[src/rtl/syn_sram_arb.sv]
// Round-robin arbiter sharing one 16-bit asynchronous SRAM between NUM_AGENTS requesters.
// Each grant runs one 2-cycle SRAM access (sample in IDLE, strobe in RD/WR); all outputs registered.
module syn_sram_arb #(
    parameter int NUM_AGENTS = 3,
    parameter int ADDR_W     = 18,
    parameter int DATA_W     = 16
) (
    input  logic                           clk_ir,
    input  logic                           rst_il,
    input  logic [NUM_AGENTS-1:0]          agent_req_i,
    input  logic [NUM_AGENTS-1:0]          agent_we_i,
    input  logic [NUM_AGENTS*ADDR_W-1:0]   agent_addr_i,
    input  logic [NUM_AGENTS*DATA_W-1:0]   agent_wdata_i,
    input  logic [NUM_AGENTS*2-1:0]        agent_be_i,
    output logic [NUM_AGENTS-1:0]          agent_ack_o,
    output logic [NUM_AGENTS-1:0]          agent_rd_valid_o,
    output logic [DATA_W-1:0]              agent_rd_data_o,
    output logic [ADDR_W-1:0]              sram_addr_o,
    output logic [DATA_W-1:0]              sram_dq_o,
    output logic                           sram_dq_oe_o,
    input  logic [DATA_W-1:0]              sram_dq_i,
    output logic                           sram_ce_n_o,
    output logic                           sram_we_n_o,
    output logic                           sram_oe_n_o,
    output logic                           sram_lb_n_o,
    output logic                           sram_ub_n_o
);

    localparam int PTR_W = (NUM_AGENTS > 1) ? $clog2(NUM_AGENTS) : 1;

    typedef enum logic [1:0] {
        S_IDLE = 2'd0,
        S_RD   = 2'd1,
        S_WR   = 2'd2
    } state_t;

    state_t r_state;
    state_t w_state_nxt;

    logic [PTR_W-1:0]      r_ptr;
    logic [NUM_AGENTS-1:0] r_gnt;
    logic [NUM_AGENTS-1:0] r_ack;
    logic [NUM_AGENTS-1:0] r_rd_valid;
    logic [DATA_W-1:0]     r_rd_data;
    logic [ADDR_W-1:0]     r_sram_addr;
    logic [DATA_W-1:0]     r_dq;
    logic                  r_dq_oe;
    logic                  r_ce_n;
    logic                  r_we_n;
    logic                  r_oe_n;
    logic                  r_lb_n;
    logic                  r_ub_n;

    logic [PTR_W-1:0]      w_ptr_nxt;
    logic [NUM_AGENTS-1:0] w_gnt_nxt;
    logic [NUM_AGENTS-1:0] w_ack_nxt;
    logic [NUM_AGENTS-1:0] w_rd_valid_nxt;
    logic [DATA_W-1:0]     w_rd_data_nxt;
    logic [ADDR_W-1:0]     w_addr_nxt;
    logic [DATA_W-1:0]     w_dq_nxt;
    logic                  w_dq_oe_nxt;
    logic                  w_ce_n_nxt;
    logic                  w_we_n_nxt;
    logic                  w_oe_n_nxt;
    logic                  w_lb_n_nxt;
    logic                  w_ub_n_nxt;

    logic                  w_found;
    logic [PTR_W-1:0]      w_win;
    logic [NUM_AGENTS-1:0] w_win_oh;
    logic [ADDR_W-1:0]     w_sel_addr;
    logic [DATA_W-1:0]     w_sel_wdata;
    logic [1:0]            w_sel_be;
    logic                  w_sel_we;

    // Search upward from the pointer, wrapping, for the first requesting agent.
    always_comb begin
        w_found = 1'b0;
        w_win   = '0;
        for (int i = 0; i < NUM_AGENTS; i++) begin
            if (!w_found && agent_req_i[(int'(r_ptr) + i) % NUM_AGENTS]) begin
                w_found = 1'b1;
                w_win   = PTR_W'((int'(r_ptr) + i) % NUM_AGENTS);
            end
        end
    end

    assign w_win_oh    = NUM_AGENTS'(1) << w_win;
    assign w_sel_addr  = agent_addr_i[int'(w_win)*ADDR_W +: ADDR_W];
    assign w_sel_wdata = agent_wdata_i[int'(w_win)*DATA_W +: DATA_W];
    assign w_sel_be    = agent_be_i[int'(w_win)*2 +: 2];
    assign w_sel_we    = agent_we_i[w_win];

    always_ff @(posedge clk_ir or negedge rst_il) begin
        if (!rst_il) begin
            r_state <= S_IDLE;
        end else begin
            r_state <= w_state_nxt;
        end
    end

    always_comb begin
        w_state_nxt = S_IDLE;
        case (r_state)
            S_IDLE: begin
                if (w_found) begin
                    w_state_nxt = w_sel_we ? S_WR : S_RD;
                end
            end
            S_RD:    w_state_nxt = S_IDLE;
            S_WR:    w_state_nxt = S_IDLE;
            default: w_state_nxt = S_IDLE;
        endcase
    end

    // Strobes default to inactive, so every access lasts exactly one strobe cycle.
    always_comb begin
        w_ptr_nxt      = r_ptr;
        w_gnt_nxt      = r_gnt;
        w_ack_nxt      = '0;
        w_rd_valid_nxt = '0;
        w_rd_data_nxt  = r_rd_data;
        w_addr_nxt     = r_sram_addr;
        w_dq_nxt       = r_dq;
        w_dq_oe_nxt    = 1'b0;
        w_ce_n_nxt     = 1'b1;
        w_we_n_nxt     = 1'b1;
        w_oe_n_nxt     = 1'b1;
        w_lb_n_nxt     = 1'b1;
        w_ub_n_nxt     = 1'b1;
        case (r_state)
            S_IDLE: begin
                if (w_found) begin
                    w_ptr_nxt  = (w_win == PTR_W'(NUM_AGENTS - 1)) ? '0 : w_win + 1'b1;
                    w_gnt_nxt  = w_win_oh;
                    w_ack_nxt  = w_win_oh;
                    w_addr_nxt = w_sel_addr;
                    w_ce_n_nxt = 1'b0;
                    w_lb_n_nxt = ~w_sel_be[0];
                    w_ub_n_nxt = ~w_sel_be[1];
                    if (w_sel_we) begin
                        w_we_n_nxt  = 1'b0;
                        w_dq_nxt    = w_sel_wdata;
                        w_dq_oe_nxt = 1'b1;
                    end else begin
                        w_oe_n_nxt  = 1'b0;
                    end
                end
            end
            S_RD: begin
                w_rd_data_nxt  = sram_dq_i;
                w_rd_valid_nxt = r_gnt;
            end
            S_WR: begin
            end
            default: begin
            end
        endcase
    end

    always_ff @(posedge clk_ir or negedge rst_il) begin
        if (!rst_il) begin
            r_ptr       <= '0;
            r_gnt       <= '0;
            r_ack       <= '0;
            r_rd_valid  <= '0;
            r_rd_data   <= '0;
            r_sram_addr <= '0;
            r_dq        <= '0;
            r_dq_oe     <= 1'b0;
            r_ce_n      <= 1'b1;
            r_we_n      <= 1'b1;
            r_oe_n      <= 1'b1;
            r_lb_n      <= 1'b1;
            r_ub_n      <= 1'b1;
        end else begin
            r_ptr       <= w_ptr_nxt;
            r_gnt       <= w_gnt_nxt;
            r_ack       <= w_ack_nxt;
            r_rd_valid  <= w_rd_valid_nxt;
            r_rd_data   <= w_rd_data_nxt;
            r_sram_addr <= w_addr_nxt;
            r_dq        <= w_dq_nxt;
            r_dq_oe     <= w_dq_oe_nxt;
            r_ce_n      <= w_ce_n_nxt;
            r_we_n      <= w_we_n_nxt;
            r_oe_n      <= w_oe_n_nxt;
            r_lb_n      <= w_lb_n_nxt;
            r_ub_n      <= w_ub_n_nxt;
        end
    end

    assign agent_ack_o      = r_ack;
    assign agent_rd_valid_o = r_rd_valid;
    assign agent_rd_data_o  = r_rd_data;
    assign sram_addr_o      = r_sram_addr;
    assign sram_dq_o        = r_dq;
    assign sram_dq_oe_o     = r_dq_oe;
    assign sram_ce_n_o      = r_ce_n;
    assign sram_we_n_o      = r_we_n;
    assign sram_oe_n_o      = r_oe_n;
    assign sram_lb_n_o      = r_lb_n;
    assign sram_ub_n_o      = r_ub_n;

endmodule

[config.mk]
export PLATFORM = ihp-sg13g2
export DESIGN_NAME = syn_sram_arb
export DESIGN_NICKNAME = d
export VERILOG_FILES = /design/src/rtl/syn_sram_arb.sv
export SDC_FILE = /design/constraint.sdc
export NUM_CORES = 1
export LEC_CHECK = 0
export BUFFER_PORTS_ARGS = -buffer_cell sg13g2_buf_2
export CAP_MARGIN = 30
export CORE_MARGIN = 22
export CORE_UTILIZATION = 42
export DETAILED_ROUTE_END_ITERATION = 7
export PLACE_DENSITY = 0.74
export SETUP_SLACK_MARGIN = 0.4
export SLEW_MARGIN = 40
export SYNTH_ARGS = -nofsm -noshare
export SYNTH_HDL_FRONTEND = slang
export SYNTH_SLANG_ARGS = --single-unit
[constraint.sdc]
create_clock -name clk_ir -period 1.3 [get_ports clk_ir]
set_input_delay 0.065 -clock clk_ir [delete_from_list [all_inputs] [get_ports clk_ir]]
set_output_delay 0.065 -clock clk_ir [all_outputs]
set_load 0.02 [all_outputs]
==> results_dict.tcl, run 1 <==
set metrics [dict create \
    outcome "finished with violations" \
    violations "fanout limit" \
    finalClockSkew_ns 0.00544 \
    fin_nets 801 \
    tritoncts "built" \
    die_area_um2 26000 \
    ys_top_cells_by_area "dfrbpq_1 56%, mux2_1 10%, o21ai_1 8.9%" \
    cts_inserted_buffers 17 \
    die_y_um 161 \
    drt_iter0_drc 239 \
    cp-start-kind "flop" \
    wirelength_um 19800 \
    grt_pass1_wl_um 29000 \
    preCtsSetupSlack_ns 0.0744 \
    grtUsageTotal_pct 10.4 \
    cts_root_buf "buf_4" \
    pin_count 194 \
    first_pass_iters 4 \
    hold_end "sram_dq_o[9]" \
    fin_area_um2 10100 \
    power_density_nw_per_um2 967 \
    synth_top_cell_by_area "dfrbpq_1" \
    synth_cell_type_count 24 \
    holdWs_ns 0.00207 \
    synthesis.nets 453 \
    timing.final.crit_share_pct 90.1 \
    core-area_um2 13300 \
    vias_per_cell 5.61 \
    crit_chain "a21o_1 -> a221oi_1 -> nor2b_2 -> nor4_2 -> buf_2 -> buf_4 -> mux2_1" \
    hold_viol 0 \
    vdd_drop_max_uv 8730 \
    final_max_slew_viol_count 0 \
    clk_pin_slew_ns 0.03 \
    synth.most_common_cell "dfrbpq_1" \
    yosys_warnings 1 \
    min-delay-start "agent_wdata_i[9]" \
    row_count 30 \
    period_minus_slack_ns 1.17 \
    cp.arrival_ns 1.39 \
    synth_top_area_share_pct 55.9 \
    end_kind "flop" \
    final_util_pct 76.0 \
    overflow 0 \
    tap_cells 0 \
    grt_pass1_vias 3824 \
    hpwlAfterDp_um 13500 \
    rrSetupSlack_ns 0.13 \
    area_growth_pct 74.7 \
    relSlewSlack_pct 91.5 \
    netlist_area_um2 5780 \
    cts_sinks 66 \
    clk_latency_ns 0.33 \
    setup_ws_ns 0.128 \
    place_area_um2 7730 \
    antennaDiodeCount 0 \
    rr_worst_depth 7 \
    io_buffers 193 \
    wl_per_cell_um 29.1 \
    syn_inst 321 \
    start_util_pct 43.5 \
    worst-setup-path-type "reg -> reg" \
    max_cap_violations 0 \
    tightest_slew_ns 0.214 \
    synth_area_per_cell_um2 18.0 \
    dieWidth_um 161 \
    slowest_stage "dfrbpq_2" \
    grt_max_degree 17 \
    slowest_delay_ns 0.21 \
    p_leak_nw 315 \
    hold_class "in -> reg" \
    ys_ff_latch 66 \
    place_congestion 0.616 \
    drive_above_1_share_pct 39.1 \
    clock_path_buffers 2 \
    via_count 3821 \
    antenna_found_initial 0 \
    drv_fanout 1 \
    rsz0062_at_grt "yes" \
    max_freq_ghz 0.853 \
    ant_nets 0 \
    cts_htree_levels 4 \
    r2r_end "sram_dq_o[1]" \
    hold_path_depth 4 \
    setup_viol 0 \
    worst-path-max-fanout 5 \
    ys_seq_area_share_pct 55.9 \
    cp.required_ns 1.51 \
    worstReg2RegStart "r_ptr[1]" \
    ys_top_cells_by_count "66 x dfrbpq_1, 57 x o21ai_1, 41 x inv_1" \
    route.detailed.drc 0 \
    synth_flop_cell "dfrbpq_1" \
]
## cell families (layout without fill, tap and decap cells)
| kind of cell | after synthesis | in the layout | share of synthesized area (%) |
|---|---|---|---|
| AO/OA/AOI/OAI | 99 | 99 | 17.7 |
| multiplexers | 32 | 32 | 10.0 |
| flip-flops | 66 | 66 | 55.9 |
| AND/OR/NAND/NOR | 63 | 63 | 9.42 |
| buffers and inverters | 61 | 421 | 6.84 |
## how the worst max path moves through the flow
stage / startpoint / to / slack (ns)
2_1_floorplan: r_ptr[1] / sram_dq_o[10] / -0.01
3_3_place_gp: r_ptr[1] / sram_addr_o[2] / 0.10
3_5_place_dp: r_ptr[1] / sram_dq_o[2] / 0.07
4_1_cts: r_ptr[1] / sram_dq_o[14] / 0.14
5_1_grt: r_ptr[1] / sram_dq_o[4] / 0.07
6_report: r_ptr[1] / sram_dq_o[1] / 0.13
## state kept, by name (all words and copies together) (netlist names)
register,flops
agent_ack_o,3
agent_rd_data_o,16
agent_rd_valid_o,3
r_gnt,1
r_ptr,2
r_state,1
sram_addr_o,18
sram_ce_n_o,1
sram_dq_o,16
sram_dq_oe_o,1
sram_lb_n_o,1
sram_oe_n_o,1
sram_ub_n_o,1
sram_we_n_o,1
## stage by stage
step / TNS (ns) / cells / total power, mW
floorplan: -0.0859 / 321 / 6.39
global placement: 0 / 537 / 7.58
finish: 0 / 681 / 9.76
detailed placement: 0 / 537 / 7.64
CTS: 0 / 669 / 9.57
global route: 0 / 681 / 10.2
## metal layers
metal	global-route usage [%]	share of wire, %	wire length, µm	up-vias
Metal5	0	0	0	-
Metal1	-	-	-	1862
Metal3	14.5	41	8120	198
Metal4	0.686	6.9	1370	0
Metal2	27.9	52	10300	1761
## critical path: cells and delay by family (launching register included)
family | cells | cell delay [ns]
buffers and inverters | 2 | 0.24
AO/OA/AOI/OAI | 2 | 0.19
AND/OR/NAND/NOR | 2 | 0.27
multiplexers | 1 | 0.15
flip-flops | 1 | 0.21
## what timing repair did
| action | 4_1_cts | 5_1_grt |
|---|---|---|
| endpoints found under the setup margin | 60 | 47 |
| pin swaps | 22 | 14 |
| hold buffers | 82 | 3 |
| resized for setup | 32 | 27 |
| setup buffers | 19 | 9 |
| endpoints found under the hold margin | 46 | 3 |
## final cells by class
class	count	area, µm²
sequential	66	3240
multi-input combinational	194	2200
fill	501	3180
inverter	41	229
timing repair buffer	349	3960
clock buffer	17	392
clock inverter	14	76.2
## cell usage in the layout, fill, tap and decap left out, types with 5 or more instances in the layout
cell type	count
a21oi_1	13
a21oi_2	6
a221oi_1	17
and2_1	5
buf_1	34
buf_2	211
buf_4	5
buf_8	31
dfrbpq_1	64
dlygate4sd3_1	85
inv_1	54
mux2_1	32
nand2_1	19
nand2b_1	21
o21ai_1	57
## power breakdown
part,switching (mW),internal (mW)
clock,0.587,0.959
sequential,0.304,4.11
combinational,1.90,1.91
Note: power is estimated with default switching activity, not from simulation.
==> run 2, diff against run 1 <==
- SETUP_SLACK_MARGIN: 0.4 -> not set
==> run 2 against run 1 <==
The run still ends with fanout limit unresolved. Sequential cell count is the same. Register-to-register slack lost 0.05 ns. Via count shrank 6.8%. Die area is the same. Count of clock-buffer cells in the layout is the same. Sequential share of layout area grew 2.6 points. Total power shrank 4.7%. Combinational power shrank 12%. Wire length shrank 5.7%. Critical path type unchanged. Largest cell class unchanged.
==> results_dict.tcl, run 2 (same netlist as run 1, synthesis figures left out) <==
set metrics [dict create \
    outcome "finished with violations" \
    violations "fanout limit" \
    relSlewSlack_pct 91.1 \
    antennaDiodeCount 0 \
    clockPowerShare_pct 16.6 \
    period_minus_slack_ns 1.22 \
    cts_root_buf "buf_4" \
    antenna_found_initial 0 \
    end_kind "flop" \
    overflow 0 \
    power.switching_mw 2.71 \
    seq_area_um2 3240 \
    rsz0062_at_grt "no" \
    first_pass_iters 4 \
    fill_cells 579 \
    hpwlAfterDp_um 13900 \
    cts_setup_buffers 0 \
    max_cap_violations 0 \
    final_util_pct 70.4 \
    die_y_um 161 \
    setup_viol 0 \
    row_count 30 \
    hold_viol 0 \
    start_util_pct 43.5 \
    setup_ws_ns 0.0767 \
    wirelength_um 18700 \
    multiInputGateArea_um2 2150 \
    hold_class "in -> reg" \
    ant_nets 0 \
    cp.required_ns 1.51 \
    mostFrequentLayoutCells "205 x buf_2, 69 x dlygate4sd3_1, 64 x dfrbpq_1" \
    crit_chain "nand2b_1 -> nand3_1 -> buf_1 -> buf_2 -> a21oi_1 -> a221oi_1 -> mux2_1" \
    worst-setup-path-type "reg -> reg" \
    fin_area_um2 9340 \
    clock_path_buffers 2 \
    timing.final.crit_share_pct 94.1 \
    p_leak_nw 336 \
    area_growth_pct 61.7 \
    grt_pass1_wl_um 27000 \
    drv_fanout 1 \
    place_congestion 0.587 \
    cts_inserted_buffers 17 \
    power_density_nw_per_um2 996 \
    grtUsageTotal_pct 9.60 \
    intPower_mw 6.60 \
    largest_reg_flops 18 \
    drive_above_1_share_pct 35.6 \
    pin_count 194 \
    grt_max_degree 17 \
    io_buffers 193 \
    slowest_delay_ns 0.21 \
    combPwrFrac_pct 35.9 \
    fin_tns_setup_ns 0 \
    final_max_slew_viol_count 0 \
    via_count 3562 \
    pwr-share-seq_pct 47.4 \
    die_area_um2 26000 \
    finalClockSkew_ns 0.00186 \
    worst-path-max-fanout 8 \
    wl_per_cell_um 29.0 \
    drt_iter0_drc 199 \
    cts_sinks 66 \
    slowest_stage "dfrbpq_2" \
    preCtsSetupSlack_ns 0.0199 \
    final_common_cell "buf_2" \
    core-area_um2 13300 \
    tap_cells 0 \
    critPathBufInv 2 \
    route.detailed.drc 0 \
    clk_pin_slew_ns 0.03 \
    fin_nets 764 \
    crit_family "buffers and inverters" \
    max_freq_ghz 0.817 \
    vias_per_cell 5.53 \
    cp-start-kind "flop" \
    p_total_mw 9.31 \
    dieWidth_um 161 \
    place_area_um2 7730 \
    tightest_slew_ns 0.224 \
    vdd_drop_max_uv 12100 \
    clk_latency_ns 0.33 \
    p_sw_share_pct 29.1 \
    cts_htree_levels 4 \
    cp.arrival_ns 1.43 \
    tritoncts "built" \
    grt_pass1_vias 3564 \
]
[run 2: cell count changes in the layout (fill, tap and decap cells not counted), sizes merged]
cell / delta
buf: -21
dlygate4sd3: -16
[run 2: per-layer routing]
metal,wire length [µm],track usage (%)
Metal5,21,0
Metal4,1170,0.757
Metal3,6970,12.6
Metal2,10500,26.9
[run 2: cell type report]
cell class | instances | share of cell area [%]
clock inverters | 14 | 0.816
inverters | 41 | 2.39
multi-input cells | 194 | 23.0
flip-flops and latches | 66 | 34.6
repair buffers | 312 | 34.9
clock buffers | 17 | 4.19
[run 2: path summary, 6_finish.rpt]
check                                      start                   to  slack, ns  depth (start not counted)
worst min register to register          r_gnt[2]  agent_rd_valid_o[2]       0.28                          1
min in group asynchronous                 rst_il             r_gnt[2]       0.30                          2
worst max register to register          r_ptr[1]         sram_dq_o[7]       0.08                          7
max in group asynchronous                 rst_il       sram_addr_o[1]       0.53                          4
worst min-delay path            agent_addr_i[18]       sram_addr_o[0]      0.009                          4
worst max-delay path                    r_ptr[1]         sram_dq_o[7]       0.08                          7
[run 2: what timing repair did]
item | CTS | global route
hold buffers | 67 | 2
setup endpoints to repair | 0 | 24
endpoints found under the hold margin | 40 | 2
gates resized for setup | 0 | 9
[run 2: power groups by stage]
stage / sequential (mW) / combinational [mW] / clock, mW
after floorplan: 4.85 / 1.42 / 0
after detailed placement: 4.43 / 3.19 / 0
after global routing: 4.48 / 3.62 / 1.65
after CTS: 4.41 / 3.32 / 1.57
final: 4.42 / 3.34 / 1.55
after global placement: 4.40 / 3.13 / 0
[run 2: tightest hold or removal path, delay by kind of cell]
kind / cells / cell delay (ns)
and+or+nand+nor: 1 / 0.08
AOI/OAI and AO/OA: 2 / 0.10
buffers and inverters: 1 / 0.06
[run 2: per-stage QoR]
step,hold slack (ns),cells
global placement,0.251,544
CTS,0.000324,642
finish,0.00914,644
global route,0.00283,644
detailed placement,0.255,544
floorplan,0.162,321
==> run 3, diff against run 2 <==
- CELL_PAD_IN_SITES_DETAIL_PLACEMENT: not set -> 1
- CELL_PAD_IN_SITES_GLOBAL_PLACEMENT: not set -> 1
- CORE_UTILIZATION: 42 -> 32
- PLACE_DENSITY: 0.74 -> 0.75
==> run 3 against run 2 <==
The run still ends with fanout limit unresolved. Cell count up 1.2%. Clock power about the same. Final area up 1.7%. Sequential cell count unchanged. Clock skew up 0.0013 ns. Global-route usage down 0.53 points. Wire length up 14%. Core utilization down 17 points. Count of clock-buffer cells in the layout unchanged. Largest power group unchanged.
==> results_dict.tcl, run 3 (same netlist as run 1, synthesis figures left out) <==
set metrics [dict create \
    seq_area_um2 3240 \
    io_buffers 193 \
    end_kind "flop" \
    cp.arrival_ns 1.45 \
    cts_root_buf "buf_4" \
    finalClockSkew_ns 0.00318 \
    drive_above_1_share_pct 36.3 \
    tightest_slew_ns 0.226 \
    pin_count 194 \
    grt_pass1_wl_um 31000 \
    core-area_um2 17700 \
    grt_pass1_vias 3849 \
    timing.final.crit_share_pct 95.2 \
    place_congestion 0.589 \
    setup_viol 0 \
    routed-wl-metal3_um 8540 \
    cp-start-kind "flop" \
    die_y_um 178 \
    drv_fanout 1 \
    vdd_drop_max_uv 14400 \
    rr_worst_depth 8 \
    worst-path-max-fanout 8 \
    largest_reg_flops 18 \
    tritoncts "built" \
    r2r_end "sram_dq_o[3]" \
    vias_per_cell 5.42 \
    period_minus_slack_ns 1.24 \
    tap_cells 0 \
    multiInputGateArea_um2 2150 \
    via_count 3537 \
    start_util_pct 32.6 \
    worst-setup-path-type "reg -> reg" \
    clk_latency_ns 0.33 \
    clock_path_buffers 2 \
    clk_pin_slew_ns 0.03 \
    max_freq_ghz 0.808 \
    hpwlAfterDp_um 15000 \
    grt_max_degree 17 \
    hold_viol 0 \
    rsz0062_at_grt "no" \
    area_growth_pct 64.5 \
    ant_nets 0 \
    rrSetupSlack_ns 0.06 \
    drt_iter0_drc 141 \
    overflow 0 \
    crit_end "sram_dq_o[3]" \
    outcome "finished with violations" \
    fin_area_um2 9510 \
    fin_tns_setup_ns 0 \
    wirelength_um 21200 \
    fill_cells 1188 \
    worstReg2RegStart "r_ptr[0]" \
    final_common_cell "buf_2" \
    wl_per_cell_um 32.6 \
    violations "fanout limit" \
    p_leak_nw 533 \
    route.detailed.drc 0 \
    place_area_um2 7790 \
    antennaDiodeCount 0 \
    wl_metal2_um 12200 \
    holdWs_ns 0.0156 \
    cp.required_ns 1.51 \
    hold_class "in -> reg" \
    fin_nets 772 \
    antenna_found_initial 0 \
    relSlewSlack_pct 91.0 \
    wl_metal4_um 532 \
    cts_inserted_buffers 17 \
    final_max_slew_viol_count 0 \
    row_count 35 \
    max_cap_violations 0 \
    first_pass_iters 4 \
    die_area_um2 31800 \
    p_total_mw 9.50 \
    mostFrequentLayoutCells "206 x buf_2, 72 x dlygate4sd3_1, 64 x dfrbpq_1" \
    final_util_pct 53.7 \
    dieWidth_um 178 \
    cp-startpoint "r_ptr[0]" \
    cts_sinks 66 \
    cts_htree_levels 4 \
    power_density_nw_per_um2 1000 \
    grtUsageTotal_pct 9.07 \
]
[run 3: changes by cell type in the layout (fill, tap and decap cells not counted), moves of 3 or more]
cell | previous run | this run
dlygate4sd3_1 | 69 | 72
buf_1 | 38 | 35
buf_4 | 1 | 5
buf_8 | 16 | 19
[run 3: repair_timing]
item,in CTS,in global routing
endpoints found under the hold margin,41,0
endpoints found under the setup margin,0,33
setup buffers,0,8
gates resized for setup,0,9
hold buffers,72,0
[run 3: area by class of cell]
| type | count | area share [%] |
|---|---|---|
| Inverter | 41 | 2.35 |
| Multi-Input combinational cell | 194 | 22.6 |
| Clock inverter | 14 | 0.802 |
| Clock buffer | 17 | 4.12 |
| Timing Repair Buffer | 320 | 36.0 |
| Sequential cell | 66 | 34.0 |
[run 3: report_power, final]
part / total [mW] / internal, mW / switching (mW)
registers: 4.42 / 4.11 / 0.311
logic: 3.51 / 1.64 / 1.87
clock network: 1.57 / 0.958 / 0.613
total: 9.50 / 6.71 / 2.79
[run 3: metal layers]
metal	vias to the layer above	share of wire [%]	GRT usage (%)
Metal5	-	0	0
Metal4	0	2.5	0.492
Metal3	77	40	12.7
Metal2	1656	57	24.5
Metal1	1804	-	-
[run 3: critical path: stages (launching register included)]
cell,delay (ns)
dfrbpq_2,0.20
nand3b_1,0.10
nand3_1,0.09
buf_2,0.10
a21oi_2,0.08
nor4_2,0.18
buf_8,0.12
buf_2,0.08
mux2_1,0.17
[run 3: worst min path at each step]
stage / from / endpoint / slack, ns / cells after the start
6_report: agent_wdata_i[6] / sram_dq_o[6] / 0.02 / 4
5_1_grt: agent_wdata_i[6] / sram_dq_o[6] / 0.003 / 4
4_1_cts: agent_addr_i[35] / sram_addr_o[17] / 0.0002 / 4
3_5_place_dp: agent_be_i[5] / sram_ub_n_o / 0.26 / 3
3_3_place_gp: agent_be_i[5] / sram_ub_n_o / 0.25 / 3
2_1_floorplan: rst_il / agent_ack_o[0] / 0.16 / 0
[run 3: through the flow]
step / setup WS (ns) / cells
after detailed placement: 0.0560 / 541
after global placement: 0.120 / 541
final: 0.0628 / 652
after global routing: 0.00467 / 652
after CTS: 0.0497 / 644
after floorplan: -0.00960 / 321
